File: src/rtl/hazard_stall_ctrl_if.sv
// Control bundle between the hazard/stall controller and the pipeline:
// hazard-detect inputs from IF/ID and ID/EX, and the stall/flush/freeze
// controls going back to the pipeline registers.
interface hazard_stall_ctrl_if #(
  parameter int REG_W = 5,
  parameter int CNT_W = 16
);
  logic             IDEXMEMRead;
  logic [REG_W-1:0] IDEXRegRt;
  logic [REG_W-1:0] IFIDRegRs;
  logic [REG_W-1:0] IFIDRegRt;
  logic             IFIDUsesRt;
  logic             BranchTaken;
  logic             MemReady;
  logic             PCWrite;
  logic             IFIDWrite;
  logic             MuxSel;
  logic             IFIDFlush;
  logic             IDEXFlush;
  logic             Freeze;
  logic             Busy;
  logic [CNT_W-1:0] StallCount;

  // Pipeline side: supplies hazard information, consumes the controls.
  modport master (
    output IDEXMEMRead, IDEXRegRt, IFIDRegRs, IFIDRegRt, IFIDUsesRt,
           BranchTaken, MemReady,
    input  PCWrite, IFIDWrite, MuxSel, IFIDFlush, IDEXFlush, Freeze, Busy,
           StallCount
  );

  // Controller side.
  modport slave (
    input  IDEXMEMRead, IDEXRegRt, IFIDRegRs, IFIDRegRt, IFIDUsesRt,
           BranchTaken, MemReady,
    output PCWrite, IFIDWrite, MuxSel, IFIDFlush, IDEXFlush, Freeze, Busy,
           StallCount
  );
endinterface

File: src/rtl/hazard_stall_ctrl.sv
// Load-use hazard and stall controller for the 5-stage MIPS pipeline.
// Inserts LOAD_LAT bubbles per load-use hazard, freezes the whole pipeline
// while data memory is busy, flushes on a taken branch and counts the
// cycles on which the PC was held.
module hazard_stall_ctrl #(
  parameter int REG_W    = 5,
  parameter int LOAD_LAT = 1,
  parameter int CNT_W    = 16
) (
  input logic               clk,
  input logic               reset,
  hazard_stall_ctrl_if.slave ctrl
);

  typedef enum logic {IDLE = 1'b0, STALL = 1'b1} state_t;

  // Bubbles still owed after the one that starts the stall.
  localparam logic [3:0] LAT_M1 = 4'(LOAD_LAT - 1);

  state_t           state;
  state_t           state_nxt;
  logic [3:0]       cnt;
  logic [3:0]       cnt_nxt;
  logic             hit;
  logic             pc_write;
  logic             ifid_write;
  logic             mux_sel;
  logic             ifid_flush;
  logic             idex_flush;
  logic             freeze;
  logic [CNT_W-1:0] stall_count;

  // Saturating increment: the counter sticks at all-ones rather than wrap.
  function automatic logic [CNT_W-1:0] sat_inc(input logic [CNT_W-1:0] v);
    return (v == {CNT_W{1'b1}}) ? v : v + CNT_W'(1);
  endfunction

  // Register $0 is hard-wired to zero, so a load into it is never a hazard.
  assign hit = ctrl.IDEXMEMRead && (ctrl.IDEXRegRt != '0) &&
               ((ctrl.IDEXRegRt == ctrl.IFIDRegRs) ||
                (ctrl.IFIDUsesRt && (ctrl.IDEXRegRt == ctrl.IFIDRegRt)));

  // State register and remaining-bubble counter.
  always_ff @(posedge clk or posedge reset) begin
    if (reset) begin
      state <= IDLE;
      cnt   <= 4'd0;
    end else begin
      state <= state_nxt;
      cnt   <= cnt_nxt;
    end
  end

  // Next state: freeze holds everything, a taken branch cancels any stall.
  always_comb begin
    state_nxt = state;
    cnt_nxt   = cnt;
    if (!ctrl.MemReady) begin
      state_nxt = state;
      cnt_nxt   = cnt;
    end else if (ctrl.BranchTaken) begin
      state_nxt = IDLE;
      cnt_nxt   = 4'd0;
    end else if (state == IDLE) begin
      // A single-cycle load needs only the bubble issued while still IDLE.
      if (hit && (LOAD_LAT > 1)) begin
        state_nxt = STALL;
        cnt_nxt   = LAT_M1;
      end
    end else begin
      // The load has already left ID/EX, so hit is not looked at here.
      if (cnt == 4'd1) begin
        state_nxt = IDLE;
        cnt_nxt   = 4'd0;
      end else begin
        cnt_nxt   = cnt - 4'd1;
      end
    end
  end

  // Pipeline controls, resolved by priority: reset, freeze, branch, stall.
  always_comb begin
    pc_write   = 1'b1;
    ifid_write = 1'b1;
    mux_sel    = 1'b0;
    ifid_flush = 1'b0;
    idex_flush = 1'b0;
    freeze     = 1'b0;
    if (reset) begin
      pc_write   = 1'b0;
      ifid_write = 1'b0;
      mux_sel    = 1'b1;
    end else if (!ctrl.MemReady) begin
      pc_write   = 1'b0;
      ifid_write = 1'b0;
      freeze     = 1'b1;
    end else if (ctrl.BranchTaken) begin
      ifid_flush = 1'b1;
      idex_flush = 1'b1;
    end else if ((state == STALL) || hit) begin
      pc_write   = 1'b0;
      ifid_write = 1'b0;
      mux_sel    = 1'b1;
    end
  end

  // Performance counter: one tick per cycle on which the PC was held.
  always_ff @(posedge clk or posedge reset) begin
    if (reset) begin
      stall_count <= '0;
    end else if (!pc_write) begin
      stall_count <= sat_inc(stall_count);
    end
  end

  assign ctrl.PCWrite    = pc_write;
  assign ctrl.IFIDWrite  = ifid_write;
  assign ctrl.MuxSel     = mux_sel;
  assign ctrl.IFIDFlush  = ifid_flush;
  assign ctrl.IDEXFlush  = idex_flush;
  assign ctrl.Freeze     = freeze;
  assign ctrl.Busy       = (state == STALL);
  assign ctrl.StallCount = stall_count;

endmodule

File: src/flat_wrapper.sv
// flat-port wrapper written by rule: the top's interface ports become plain ports
module hazard_stall_ctrl_flat 
#(
  parameter int REG_W    = 5,
  parameter int LOAD_LAT = 1,
  parameter int CNT_W    = 16
)
  (clk, reset, ctrl_IDEXMEMRead, ctrl_IDEXRegRt, ctrl_IFIDRegRs, ctrl_IFIDRegRt, ctrl_IFIDUsesRt, ctrl_BranchTaken, ctrl_MemReady, ctrl_PCWrite, ctrl_IFIDWrite, ctrl_MuxSel, ctrl_IFIDFlush, ctrl_IDEXFlush, ctrl_Freeze, ctrl_Busy, ctrl_StallCount);
  hazard_stall_ctrl_if #(.REG_W(REG_W), .CNT_W(CNT_W)) ctrl_i ();
  input logic clk;
  input logic reset;
  input wire logic [$bits(ctrl_i.IDEXMEMRead)-1:0] ctrl_IDEXMEMRead;
  input wire logic [$bits(ctrl_i.IDEXRegRt)-1:0] ctrl_IDEXRegRt;
  input wire logic [$bits(ctrl_i.IFIDRegRs)-1:0] ctrl_IFIDRegRs;
  input wire logic [$bits(ctrl_i.IFIDRegRt)-1:0] ctrl_IFIDRegRt;
  input wire logic [$bits(ctrl_i.IFIDUsesRt)-1:0] ctrl_IFIDUsesRt;
  input wire logic [$bits(ctrl_i.BranchTaken)-1:0] ctrl_BranchTaken;
  input wire logic [$bits(ctrl_i.MemReady)-1:0] ctrl_MemReady;
  output wire logic [$bits(ctrl_i.PCWrite)-1:0] ctrl_PCWrite;
  output wire logic [$bits(ctrl_i.IFIDWrite)-1:0] ctrl_IFIDWrite;
  output wire logic [$bits(ctrl_i.MuxSel)-1:0] ctrl_MuxSel;
  output wire logic [$bits(ctrl_i.IFIDFlush)-1:0] ctrl_IFIDFlush;
  output wire logic [$bits(ctrl_i.IDEXFlush)-1:0] ctrl_IDEXFlush;
  output wire logic [$bits(ctrl_i.Freeze)-1:0] ctrl_Freeze;
  output wire logic [$bits(ctrl_i.Busy)-1:0] ctrl_Busy;
  output wire logic [$bits(ctrl_i.StallCount)-1:0] ctrl_StallCount;
  assign ctrl_i.IDEXMEMRead = ctrl_IDEXMEMRead;
  assign ctrl_i.IDEXRegRt = ctrl_IDEXRegRt;
  assign ctrl_i.IFIDRegRs = ctrl_IFIDRegRs;
  assign ctrl_i.IFIDRegRt = ctrl_IFIDRegRt;
  assign ctrl_i.IFIDUsesRt = ctrl_IFIDUsesRt;
  assign ctrl_i.BranchTaken = ctrl_BranchTaken;
  assign ctrl_i.MemReady = ctrl_MemReady;
  assign ctrl_PCWrite = ctrl_i.PCWrite;
  assign ctrl_IFIDWrite = ctrl_i.IFIDWrite;
  assign ctrl_MuxSel = ctrl_i.MuxSel;
  assign ctrl_IFIDFlush = ctrl_i.IFIDFlush;
  assign ctrl_IDEXFlush = ctrl_i.IDEXFlush;
  assign ctrl_Freeze = ctrl_i.Freeze;
  assign ctrl_Busy = ctrl_i.Busy;
  assign ctrl_StallCount = ctrl_i.StallCount;
  hazard_stall_ctrl #(.REG_W(REG_W), .LOAD_LAT(LOAD_LAT), .CNT_W(CNT_W)) u_core (.clk(clk), .reset(reset), .ctrl(ctrl_i));
endmodule
File: config.mk
export PLATFORM = ihp-sg13g2
export DESIGN_NAME = hazard_stall_ctrl_flat
export DESIGN_NICKNAME = d
export VERILOG_FILES = /design/src/rtl/hazard_stall_ctrl_if.sv /design/src/rtl/hazard_stall_ctrl.sv /design/src/flat_wrapper.sv
export SDC_FILE = /design/constraint.sdc
export NUM_CORES = 1
export LEC_CHECK = 0
export ABC_AREA = 0
export BUFFER_PORTS_ARGS = -buffer_cell sg13g2_buf_1
export CORE_MARGIN = 24
export CORE_UTILIZATION = 54
export DETAILED_ROUTE_END_ITERATION = 6
export PLACE_DENSITY = 0.89
export SLEW_MARGIN = 5
export SYNTH_ARGS = -nofsm -noshare
export SYNTH_HDL_FRONTEND = slang
export SYNTH_SLANG_ARGS = --single-unit
export TNS_END_PERCENT = 50
File: constraint.sdc
create_clock -name clk -period 3.1 [get_ports clk]
set_clock_uncertainty 0.05 [all_clocks]
set_input_delay 0.31 -clock clk [delete_from_list [all_inputs] [get_ports clk]]
set_output_delay 0.31 -clock clk [all_outputs]
set_load 0.05 [all_outputs]
==> results.yml, run 1 <==
outcome:
  run_status: "completed"
yosys:
  synth.cells.most_frequent: "dfrbpq_1 (21), xnor2_1 (14), xor2_1 (9)"
  synth.avg_cell_area_um2: 17.3
  synth-seq-area-share_pct: 49.0
  netlist.top_cell.by_area: "dfrbpq_1"
  yosys.area.top_type_share_pct: 49.0
  netlist-cell-type-count: 25
  synthesis.nets: 142
  yosysWarningCount: 1
  synth_cells: 121
  synth_ff_type: "dfrbpq_1"
  synth.ff_latch_count: 21
  yosys.cell_count.top_type: "dfrbpq_1"
  synth.cell_area_um2: 2100
  yosys-top-cells-area: "dfrbpq_1 (49%), xnor2_1 (9.7%), xor2_1 (6.2%), nand4_1 (4.1%), o21ai_1 (3.5%)"
routing:
  metal4_wirelength_um: 48
  drtIter0Drc: 90
  num_vias: 1026
  detail_route.wirelength.metal2_um: 2610
  drt_wl_total_um: 4290
  detailroute.wirelength.metal3_um: 1630
  detail_route.drc_violations: 0
  avgViaCountPerCell: 5.97
  first_pass_iters: 4
  antenna_left: 0
  wl_per_cell_um: 24.9
cts:
  clkLatencyLatePin_ns: 0.19
  cell_at_the_root_of_the_clock_tree: "buf_2"
  ctsLongestPathBuffers: 2
  cts_hold_buffers: 0
  post_cts_resize_count: 0
  cts.sinks: 21
  cts.reportedPaths.clkPinSlew_ns: 0.06
  tritoncts: "done"
  cts-htree-levels: 2
  cts-buffers-inserted: 5
  postCtsSetupRepairBufs: 0
timing:
  timing_hold_violations_final: 0
  period_minus_slack_ns: 1.64
  worst_slew_pin_slew_ns: 0.271
  rsz0062_at_grt: "no"
  hold-worst-slack_ns: 0.245
  postLayoutSetupSlackWorst_ns: 1.46
  period_share_pct: 53.0
  total_neg_setup_slack_ns: 0
  pins_over_their_fanout_limit: 0
  drv_slew: 0
  timing.fmax_mhz: 608
  relSlewSlack_pct: 89.2
  timing.final.setup_violations: 0
layout:
  fraction_of_layout_cells_with_a_size_suffix_above_1_pct: 4.07
  finalCoreUtilization_pct: 70.1
  post_layout_net_count: 192
  area_growth_pct: 17.3
  n_antenna_cell: 0
power_and_ir_drop:
  powerDensity_nw_per_um2: 289
  vdd_ir_drop_max_v: 0.00116
  cellLeakagePower_nw: 74.7
worst_setup_path:
  cp.arrival_ns: 1.67
  launch_instance_of_the_worst_register_to_register_path: "u_core.ctrl.StallCount[0]"
  timing_worst_setup_path_type: "in -> reg"
  crit_path_max_fanout: 8
  r2r_setup_slack_ns: 1.49
  cp-start-kind: "input pin"
  timing.reg2reg.worst_path_depth: 7
  worstReg2RegEnd: "u_core.ctrl.StallCount[6]"
  worstSetupEndpointType: "flop"
  worst-endpoint-required_ns: 3.13
  setup.worst_path.end: "u_core.ctrl.StallCount[14]"
  worst_setup_path_startpoint: "ctrl_IDEXRegRt[2]"
grt:
  grt_start_max_net_pins: 9
  first_global_vias: 999
  globalRoute.totalOverflow: 0
  grt.total_usage_pct: 5.11
  first_pass_grt_wire_length_um: 6790
  grt_antenna_before_repair: 0
floorplan:
  design.die.area_um2: 12200
  num_io_pins: 44
  die_width_um: 110
  num_rows: 15
  floorplan.core_area_um2: 3510
  initial_utilization_pct: 59.8
  floorplan.die.height_um: 110
  num_tap_cells: 0
job:
  drv.max_cap_violation_count: 0
place:
  place.detailed.hpwl_um: 3640
  place.gp.congestion: 0.521
  pre_cts_ws_ns: 1.26
  buffer_ports.inserted: 43
hold_path:
  hold_path.class: "reg -> reg"
## flip-flops by register name, summed over array words and instances (netlist names)
register                cells
u_core.ctrl.StallCount     16
u_core.cnt                  4
u_core.ctrl.Busy            1
## worst min-delay path by stage
stage	startpoint	to	cells after the start	slack (ns)
detailed placement	u_core.ctrl.StallCount[6]	u_core.ctrl.StallCount[6]	1	0.23
finish	u_core.ctrl.StallCount[3]	u_core.ctrl.StallCount[3]	1	0.25
global route	u_core.ctrl.StallCount[3]	u_core.ctrl.StallCount[3]	1	0.27
global placement	u_core.ctrl.StallCount[3]	u_core.ctrl.StallCount[3]	1	0.23
floorplan	u_core.cnt[3]	u_core.cnt[3]	1	0.25
CTS	u_core.ctrl.StallCount[6]	u_core.ctrl.StallCount[6]	1	0.25
## metal layers
metal	track usage [%]	vias to the layer above	part of all wire (%)
Metal3	6.65	17	38
Metal2	14.8	475	61
Metal5	0	-	0
Metal4	0	0	1.1
Metal1	-	534	-
## logic make-up after synthesis
family	Yosys count	synth area share (%)
xor gates and xnor gates	23	15.9
and+or+nand+nor	46	21.1
buffers and inverters	12	4.15
DFF	21	49.0
AOI/OAI and AO/OA	17	8.12
muxes	2	1.73
## cell usage in the layout, fill, tap and decap left out, drive strengths merged, types with 3 or more instances in the layout
| cell type | synthesis | routed |
|---|---|---|
| nor2 | 7 | 7 |
| nand4 | 8 | 8 |
| nand3 | 7 | 7 |
| buf | 5 | 53 |
| xnor2 | 14 | 14 |
| and2 | 6 | 6 |
| nor4 | 3 | 3 |
| inv | 7 | 10 |
| xor2 | 9 | 9 |
| a21oi | 4 | 4 |
| nand2 | 6 | 6 |
| a21o | 4 | 4 |
| o21ai | 8 | 8 |
| and4 | 3 | 3 |
| dfrbpq | 21 | 21 |
## through the flow
stage / instance area (um2) / instances / total power [mW]
final: 2460 / 172 / 0.711
after CTS: 2460 / 172 / 0.717
after global placement: 2400 / 164 / 0.627
after global routing: 2460 / 172 / 0.746
after floorplan: 2100 / 121 / 0.581
after detailed placement: 2400 / 164 / 0.632
## layout make-up
cell class / instances / area (um2)
repair buffers: 48 / 348
fillers: 184 / 1050
clock buffers: 5 / 45.4
multi-input cells: 88 / 983
flip-flops and latches: 21 / 1030
inverters: 7 / 39.9
clock inverters: 3 / 16.3
## worst max-delay path, cell delays in order
cell and delay, ns:
buf_1 0.08, xor2_1 0.12, nor4_1 0.16, a22oi_1 0.11
o21ai_1 0.14, buf_1 0.18, buf_1 0.18, and4_1 0.22
mux2_1 0.17
## power breakdown
part           internal (mW)  switching (mW)  total, mW
registers              0.425          0.0277      0.453
logic                 0.0514           0.117      0.169
clock network         0.0351          0.0550     0.0901
Note: power is estimated with default switching activity, not from simulation.
==> run 2, diff against run 1 <==
--- a/config.mk
+++ b/config.mk
@@ -5,12 +5,12 @@
 export SDC_FILE = /design/constraint.sdc
 export NUM_CORES = 1
 export LEC_CHECK = 0
-export ABC_AREA = 0
+export ABC_AREA = 1
 export BUFFER_PORTS_ARGS = -buffer_cell sg13g2_buf_1
 export CORE_MARGIN = 24
-export CORE_UTILIZATION = 54
+export CORE_UTILIZATION = 52
 export DETAILED_ROUTE_END_ITERATION = 6
-export PLACE_DENSITY = 0.89
+export PLACE_DENSITY = 0.85
 export SLEW_MARGIN = 5
 export SYNTH_ARGS = -nofsm -noshare
 export SYNTH_HDL_FRONTEND = slang
==> constraint.sdc (replaced) <==
create_clock -name clk -period 1.6 [get_ports clk]
set_clock_uncertainty 0.05 [all_clocks]
set_input_delay 0.16 -clock clk [delete_from_list [all_inputs] [get_ports clk]]
set_output_delay 0.16 -clock clk [all_outputs]
set_load 0.05 [all_outputs]
==> run 2 against run 1 <==
Compared with the run above:
- the flow now finishes with violations (negative setup slack)
- first-iteration DRC count fell by 2.2%
- total power rose by 100%
- die area rose by 9.3%
- cell count rose by 38%
- critical endpoint is now u_core.ctrl.StallCount[0]
- highest routed layer unchanged
==> results.yml, run 2 <==
outcome:
  run_status: "finished with violations"
  failed_checks: "negative setup slack"
layout:
  post_layout_net_count: 257
  finalCoreUtilization_pct: 66.5
  layout_commonest_cell: "buf_1"
  area_growth_pct: 21.6
  fillers: 224
  multi_input_area_um2: 1140
  sequential_cell_area_in_the_final_layout_um2: 1040
  largest_register_ffs: 16
  n_antenna_cell: 0
  most-common-layout-cells: "buf_1 (63), nand3_1 (34), nand2_1 (25)"
  instances_no_fill: 237
  fraction_of_layout_cells_with_a_size_suffix_above_1_pct: 8.02
routing:
  drtIter0Drc: 88
  detail_route.drc_violations: 0
  metal4_wirelength_um: 197
  wl_per_cell_um: 21.4
  first_pass_iters: 4
  antenna_left: 0
  drt_wl_total_um: 5070
  detailroute.wirelength.metal3_um: 1960
  num_vias: 1318
  detail_route.wirelength.metal2_um: 2910
  avgViaCountPerCell: 5.56
yosys:
  synth-seq-area-share_pct: 43.6
  synth.avg_cell_area_um2: 14.1
  synth_cells: 168
  synthesis.nets: 189
  yosysWarningCount: 1
  synth.cell_area_um2: 2360
  yosys.cell_count.top_type: "nand3_1"
  netlist.top_cell.by_area: "dfrbpq_1"
  yosys.area.top_type_share_pct: 43.6
  synth_ff_type: "dfrbpq_1"
  netlist-cell-type-count: 19
  synth.cells.most_frequent: "nand3_1 (34), nand2_1 (25), dfrbpq_1 (21)"
  synth.ff_latch_count: 21
  yosys-top-cells-area: "dfrbpq_1 (44%), nand3_1 (13%), nand2_1 (7.7%), xnor2_1 (4.9%), inv_1 (4.6%)"
place:
  buffer_ports.inserted: 43
  place.gp.congestion: 0.500
  place.detailed.instances: 217
  place.detailed.hpwl_um: 4030
floorplan:
  floorplan.core_area_um2: 4320
  floorplan.die.height_um: 115
  design.die.area_um2: 13300
  num_tap_cells: 0
  die_width_um: 115
  initial_utilization_pct: 54.7
  num_rows: 17
  num_io_pins: 44
power_and_ir_drop:
  vdd_ir_drop_max_v: 0.00532
  cellLeakagePower_nw: 105
  power_total_mw: 1.45
  powerDensity_nw_per_um2: 506
timing:
  timing_hold_violations_final: 0
  drv_slew: 0
  worst_slew_pin_slew_ns: 0.236
  hold-worst-slack_ns: 0.108
  total_neg_setup_slack_ns: -0.234
  period_share_pct: 102
  period_minus_slack_ns: 1.63
  rsz0062_at_grt: "yes"
  postLayoutSetupSlackWorst_ns: -0.0304
  pins_over_their_fanout_limit: 0
  timing.final.setup_violations: 13
  relSlewSlack_pct: 90.6
  timing.fmax_mhz: 613
job:
  drv.max_cap_violation_count: 0
worst_setup_path:
  worstSetupEndpointType: "flop"
  timing.reg2reg.worst_path_depth: 11
  worst_setup_path_startpoint: "u_core.ctrl.StallCount[1]"
  setup.worst_path.end: "u_core.ctrl.StallCount[0]"
  cp-start-kind: "flop"
  worst-endpoint-required_ns: 1.63
  worstReg2RegEnd: "u_core.ctrl.StallCount[0]"
  crit_path_max_fanout: 5
  launch_instance_of_the_worst_register_to_register_path: "u_core.ctrl.StallCount[1]"
  r2r_setup_slack_ns: -0.03
  timing_worst_setup_path_type: "reg -> reg"
  cp.arrival_ns: 1.66
grt:
  globalRoute.totalOverflow: 0
  first_global_vias: 1303
  first_pass_grt_wire_length_um: 7850
  grt_start_max_net_pins: 9
  grt_antenna_before_repair: 0
  grt.total_usage_pct: 5.13
hold_path:
  hold_path.class: "in -> reg"
cts:
  clkLatencyLatePin_ns: 0.19
  cts-htree-levels: 2
  cts-buffers-inserted: 5
  ctsLongestPathBuffers: 2
  cts_hold_buffers: 0
  tritoncts: "done"
  cell_at_the_root_of_the_clock_tree: "buf_2"
  cts.reportedPaths.clkPinSlew_ns: 0.07
  cts.sinks: 21
## run 2: cell count changes in the layout (fill, tap and decap cells not counted), moves of 5 or more
cell | previous run | this run
and2_1 | 6 | 0
nand3_1 | 7 | 34
nor2_1 | 6 | 12
xnor2_1 | 14 | 8
buf_1 | 48 | 63
nor2b_1 | 0 | 5
inv_1 | 9 | 23
nand2_1 | 6 | 25
## run 2: repair_timing
item / CTS / global route
setup buffers: 0 / 12
endpoints found under the setup margin: 4 / 14
cloned: 0 / 0
pin swaps: 0 / 8
gates resized for setup: 1 / 3
## run 2: cells by family after synthesis
| group | count (synthesis) | synth area share, % |
|---|---|---|
| xor gates and xnor gates | 15 | 9.22 |
| and+or+nand+nor | 89 | 32.9 |
| AOI/OAI and AO/OA | 16 | 6.22 |
| DFF | 21 | 43.6 |
| buffers and inverters | 27 | 8.07 |
## run 2: worst max-delay path, stage by stage (launching register included)
cell and delay, ns:
dfrbpq_2 0.21, nand2_2 0.07, nor3_2 0.12, nand4_1 0.17
nor3_2 0.13, nand4_1 0.14, buf_2 0.12, nor3_2 0.11
nand3_1 0.15, buf_2 0.14, nand3_1 0.06, nand2_1 0.05
## run 2: how the worst min path moves through the flow
stage | startpoint | to | slack [ns] | cells past startpoint
after floorplan | ctrl_BranchTaken | u_core.cnt[0] | 0.19 | 1
after global placement | u_core.cnt[3] | u_core.cnt[3] | 0.22 | 1
after detailed placement | u_core.cnt[3] | u_core.cnt[3] | 0.23 | 1
after CTS | ctrl_BranchTaken | u_core.cnt[0] | 0.10 | 2
after global routing | ctrl_BranchTaken | u_core.cnt[0] | 0.11 | 2
final | ctrl_BranchTaken | u_core.cnt[0] | 0.11 | 2
## run 2: layout make-up
| class | count | area share, % |
|---|---|---|
| Inverter | 20 | 3.79 |
| Clock buffer | 5 | 1.58 |
| Sequential cell | 21 | 36.1 |
| Clock inverter | 3 | 0.569 |
| Timing Repair Buffer | 68 | 18.2 |
| Multi-Input combinational cell | 120 | 39.8 |
## run 2: per-layer routing
layer	global-route usage (%)	part of all wire [%]	vias up
Metal4	0.171	3.9	0
Metal1	-	-	707
Metal2	13.5	57	575
Metal5	0	0	-
Metal3	7.60	39	36
## run 2: power breakdown
group | internal (mW) | switching [mW]
Sequential | 0.829 | 0.0539
Clock | 0.0681 | 0.113
Combinational | 0.124 | 0.264
## run 2: through the flow
stage	instance area (um2)	worst slack (ns)
floorplan	2370	-0.170
finish	2870	-0.0304
global route	2870	-0.151
CTS	2770	0.0160
detailed placement	2710	0.0224
global placement	2710	0.111
==> run 3, diff against run 2 <==
--- a/config.mk
+++ b/config.mk
@@ -7,10 +7,11 @@
 export LEC_CHECK = 0
 export ABC_AREA = 1
 export BUFFER_PORTS_ARGS = -buffer_cell sg13g2_buf_1
+export CORE_ASPECT_RATIO = 0.75
 export CORE_MARGIN = 24
-export CORE_UTILIZATION = 52
+export CORE_UTILIZATION = 35
 export DETAILED_ROUTE_END_ITERATION = 6
-export PLACE_DENSITY = 0.85
+export PLACE_DENSITY = 0.62
 export SLEW_MARGIN = 5
 export SYNTH_ARGS = -nofsm -noshare
 export SYNTH_HDL_FRONTEND = slang
==> run 3 against run 2 <==
Compared with the run above:
- the flow now finishes without violations
- non-clock buffer count down 1
- flip-flop and latch count stayed put
- combinational power down 4%
- register-to-register slack better by 0.07 ns
- worst hold slack gained 0.013 ns
- critical endpoint is now u_core.ctrl.StallCount[8]
- largest power group unchanged
- highest routed layer unchanged
==> results.yml, run 3 (synthesis results as in run 2) <==
routing:
  num_vias: 1264
  antenna_left: 0
  first_pass_iters: 4
  drtIter0Drc: 35
  wl_per_cell_um: 22.1
  drt_wl_total_um: 5220
  detail_route.drc_violations: 0
  avgViaCountPerCell: 5.36
worst_setup_path:
  cp-start-kind: "flop"
  cp.arrival_ns: 1.59
  worstPathCellList: "nand2_2 > nor3_2 > nand4_1 > nor3_2 > nand4_1 > buf_1 > nor2_2 > nand3_1 > nand2_2 > buf_1 > nand3_1 > nand2_1"
  timing_worst_setup_path_type: "reg -> reg"
  worst_setup_path_startpoint: "u_core.ctrl.StallCount[0]"
  timing.reg2reg.worst_path_depth: 12
  worst-endpoint-required_ns: 1.62
  setup.worst_path.end: "u_core.ctrl.StallCount[8]"
  r2r_setup_slack_ns: 0.04
  worstSetupEndpointType: "flop"
  launch_instance_of_the_worst_register_to_register_path: "u_core.ctrl.StallCount[0]"
  worstReg2RegEnd: "u_core.ctrl.StallCount[8]"
  max_stage_delay_ns: 0.22
  worst_path_max_delay_cell: "dfrbpq_2"
  crit_path_max_fanout: 5
power_and_ir_drop:
  cellLeakagePower_nw: 230
  share_seq_of_total_power_pct: 58.9
  comb_power_share_pct: 25.0
  total_switching_power_mw: 0.417
  share_clk_of_total_power_pct: 16.1
  vdd_ir_drop_max_v: 0.00289
  netSwitchingFraction_pct: 27.9
  intPower_mw: 1.08
  powerDensity_nw_per_um2: 515
timing:
  pins_over_their_fanout_limit: 0
  postLayoutSetupSlackWorst_ns: 0.0381
  drv_slew: 0
  rsz0062_at_grt: "yes"
  period_minus_slack_ns: 1.56
  timing.fmax_mhz: 640
  period_share_pct: 97.6
  timing_hold_violations_final: 0
  relSlewSlack_pct: 90.7
  timing.final.setup_violations: 0
  worst_slew_pin_slew_ns: 0.234
  total_neg_setup_slack_ns: 0
floorplan:
  num_tap_cells: 0
  floorplan.core_area_um2: 6430
  die_width_um: 143
  num_rows: 18
  initial_utilization_pct: 36.7
  design.die.area_um2: 17000
  floorplan.die.height_um: 119
  num_io_pins: 44
layout:
  largest_register_ffs: 16
  area_growth_pct: 23.0
  post_layout_net_count: 256
  n_antenna_cell: 0
  fraction_of_layout_cells_with_a_size_suffix_above_1_pct: 9.75
  most-common-layout-cells: "buf_1 (60), nand3_1 (34), nand2_1 (25)"
  instances_no_fill: 236
  layout_commonest_cell: "buf_1"
cts:
  cts_hold_buffers: 0
  cts.reportedPaths.clkPinSlew_ns: 0.04
  cts-buffers-inserted: 5
  cell_at_the_root_of_the_clock_tree: "buf_4"
  ctsLongestPathBuffers: 2
  clkLatencyLatePin_ns: 0.19
  tritoncts: "done"
  cts-htree-levels: 2
  cts.sinks: 21
grt:
  first_global_vias: 1286
  globalRoute.totalOverflow: 0
  grt.total_usage_pct: 4.22
  grt_start_max_net_pins: 9
  grt_antenna_before_repair: 0
  first_pass_grt_wire_length_um: 7910
place:
  place.detailed.instances: 217
  place.detailed.hpwl_um: 4250
  buffer_ports.inserted: 43
  pre_cts_ws_ns: -0.00693
  place.gp.congestion: 0.492
job:
  drv.max_cap_violation_count: 0
hold_path:
  hold_path.class: "in -> reg"
outcome:
  run_status: "completed"
-- run 3: layout make-up --
class / count / area [um2]
multi-input combinational: 120 / 1150
inverter: 20 / 109
clock buffer: 5 / 72.6
sequential: 21 / 1040
clock inverter: 3 / 16.3
timing repair buffer: 67 / 519
fill: 410 / 3530
-- run 3: what timing repair did --
action	in CTS	in global routing
setup endpoints to repair	14	15
setup buffers	2	9
pin swaps	0	3
resized for setup	1	5
-- run 3: worst min-delay path by stage --
| stage | startpoint | end | slack [ns] | cells past startpoint |
|---|---|---|---|---|
| 6_report | ctrl_BranchTaken | u_core.cnt[0] | 0.12 | 2 |
| 5_1_grt | ctrl_BranchTaken | u_core.cnt[0] | 0.14 | 2 |
| 4_1_cts | ctrl_BranchTaken | u_core.cnt[0] | 0.11 | 2 |
| 3_5_place_dp | u_core.cnt[3] | u_core.cnt[3] | 0.23 | 1 |
| 3_3_place_gp | u_core.cnt[3] | u_core.cnt[3] | 0.23 | 1 |
| 2_1_floorplan | ctrl_BranchTaken | u_core.cnt[0] | 0.19 | 1 |
-- run 3: power by group through the flow --
| stage | clock network [mW] | registers, mW | logic, mW |
|---|---|---|---|
| 2_1_floorplan | 0 | 1.00 | 0.164 |
| 3_3_place_gp | 0 | 0.900 | 0.360 |
| 3_5_place_dp | 0 | 0.899 | 0.362 |
| 4_1_cts | 0.247 | 0.890 | 0.364 |
| 5_1_grt | 0.266 | 0.891 | 0.410 |
| 6_report | 0.241 | 0.881 | 0.374 |
-- run 3: critical path: cells and delay by family, from the launching register on --
family                 cells  cell delay, ns
and+or+nand+nor           10            0.97
DFF                        1            0.22
buffers and inverters      2            0.22
-- run 3: per-layer routing --
layer | routed length (um) | share of wire [%] | up-vias | track usage, %
Metal5 | 0 | 0 | - | 0
Metal1 | - | - | 705 | -
Metal3 | 2270 | 44 | 13 | 6.77
Metal4 | 85 | 1.6 | 0 | 0
Metal2 | 2860 | 55 | 546 | 10.6
-- run 3: through the flow --
step / area [um2] / power, mW / util, % / hold WS [ns]
4_1_cts: 2820 / 1.50 / 43.8 / 0.115
6_report: 2900 / 1.50 / 45.1 / 0.121
3_3_place_gp: 2710 / 1.26 / 42.2 / 0.231
3_5_place_dp: 2710 / 1.26 / 42.2 / 0.232
5_1_grt: 2900 / 1.57 / 45.1 / 0.135
2_1_floorplan: 2370 / 1.16 / - / 0.191
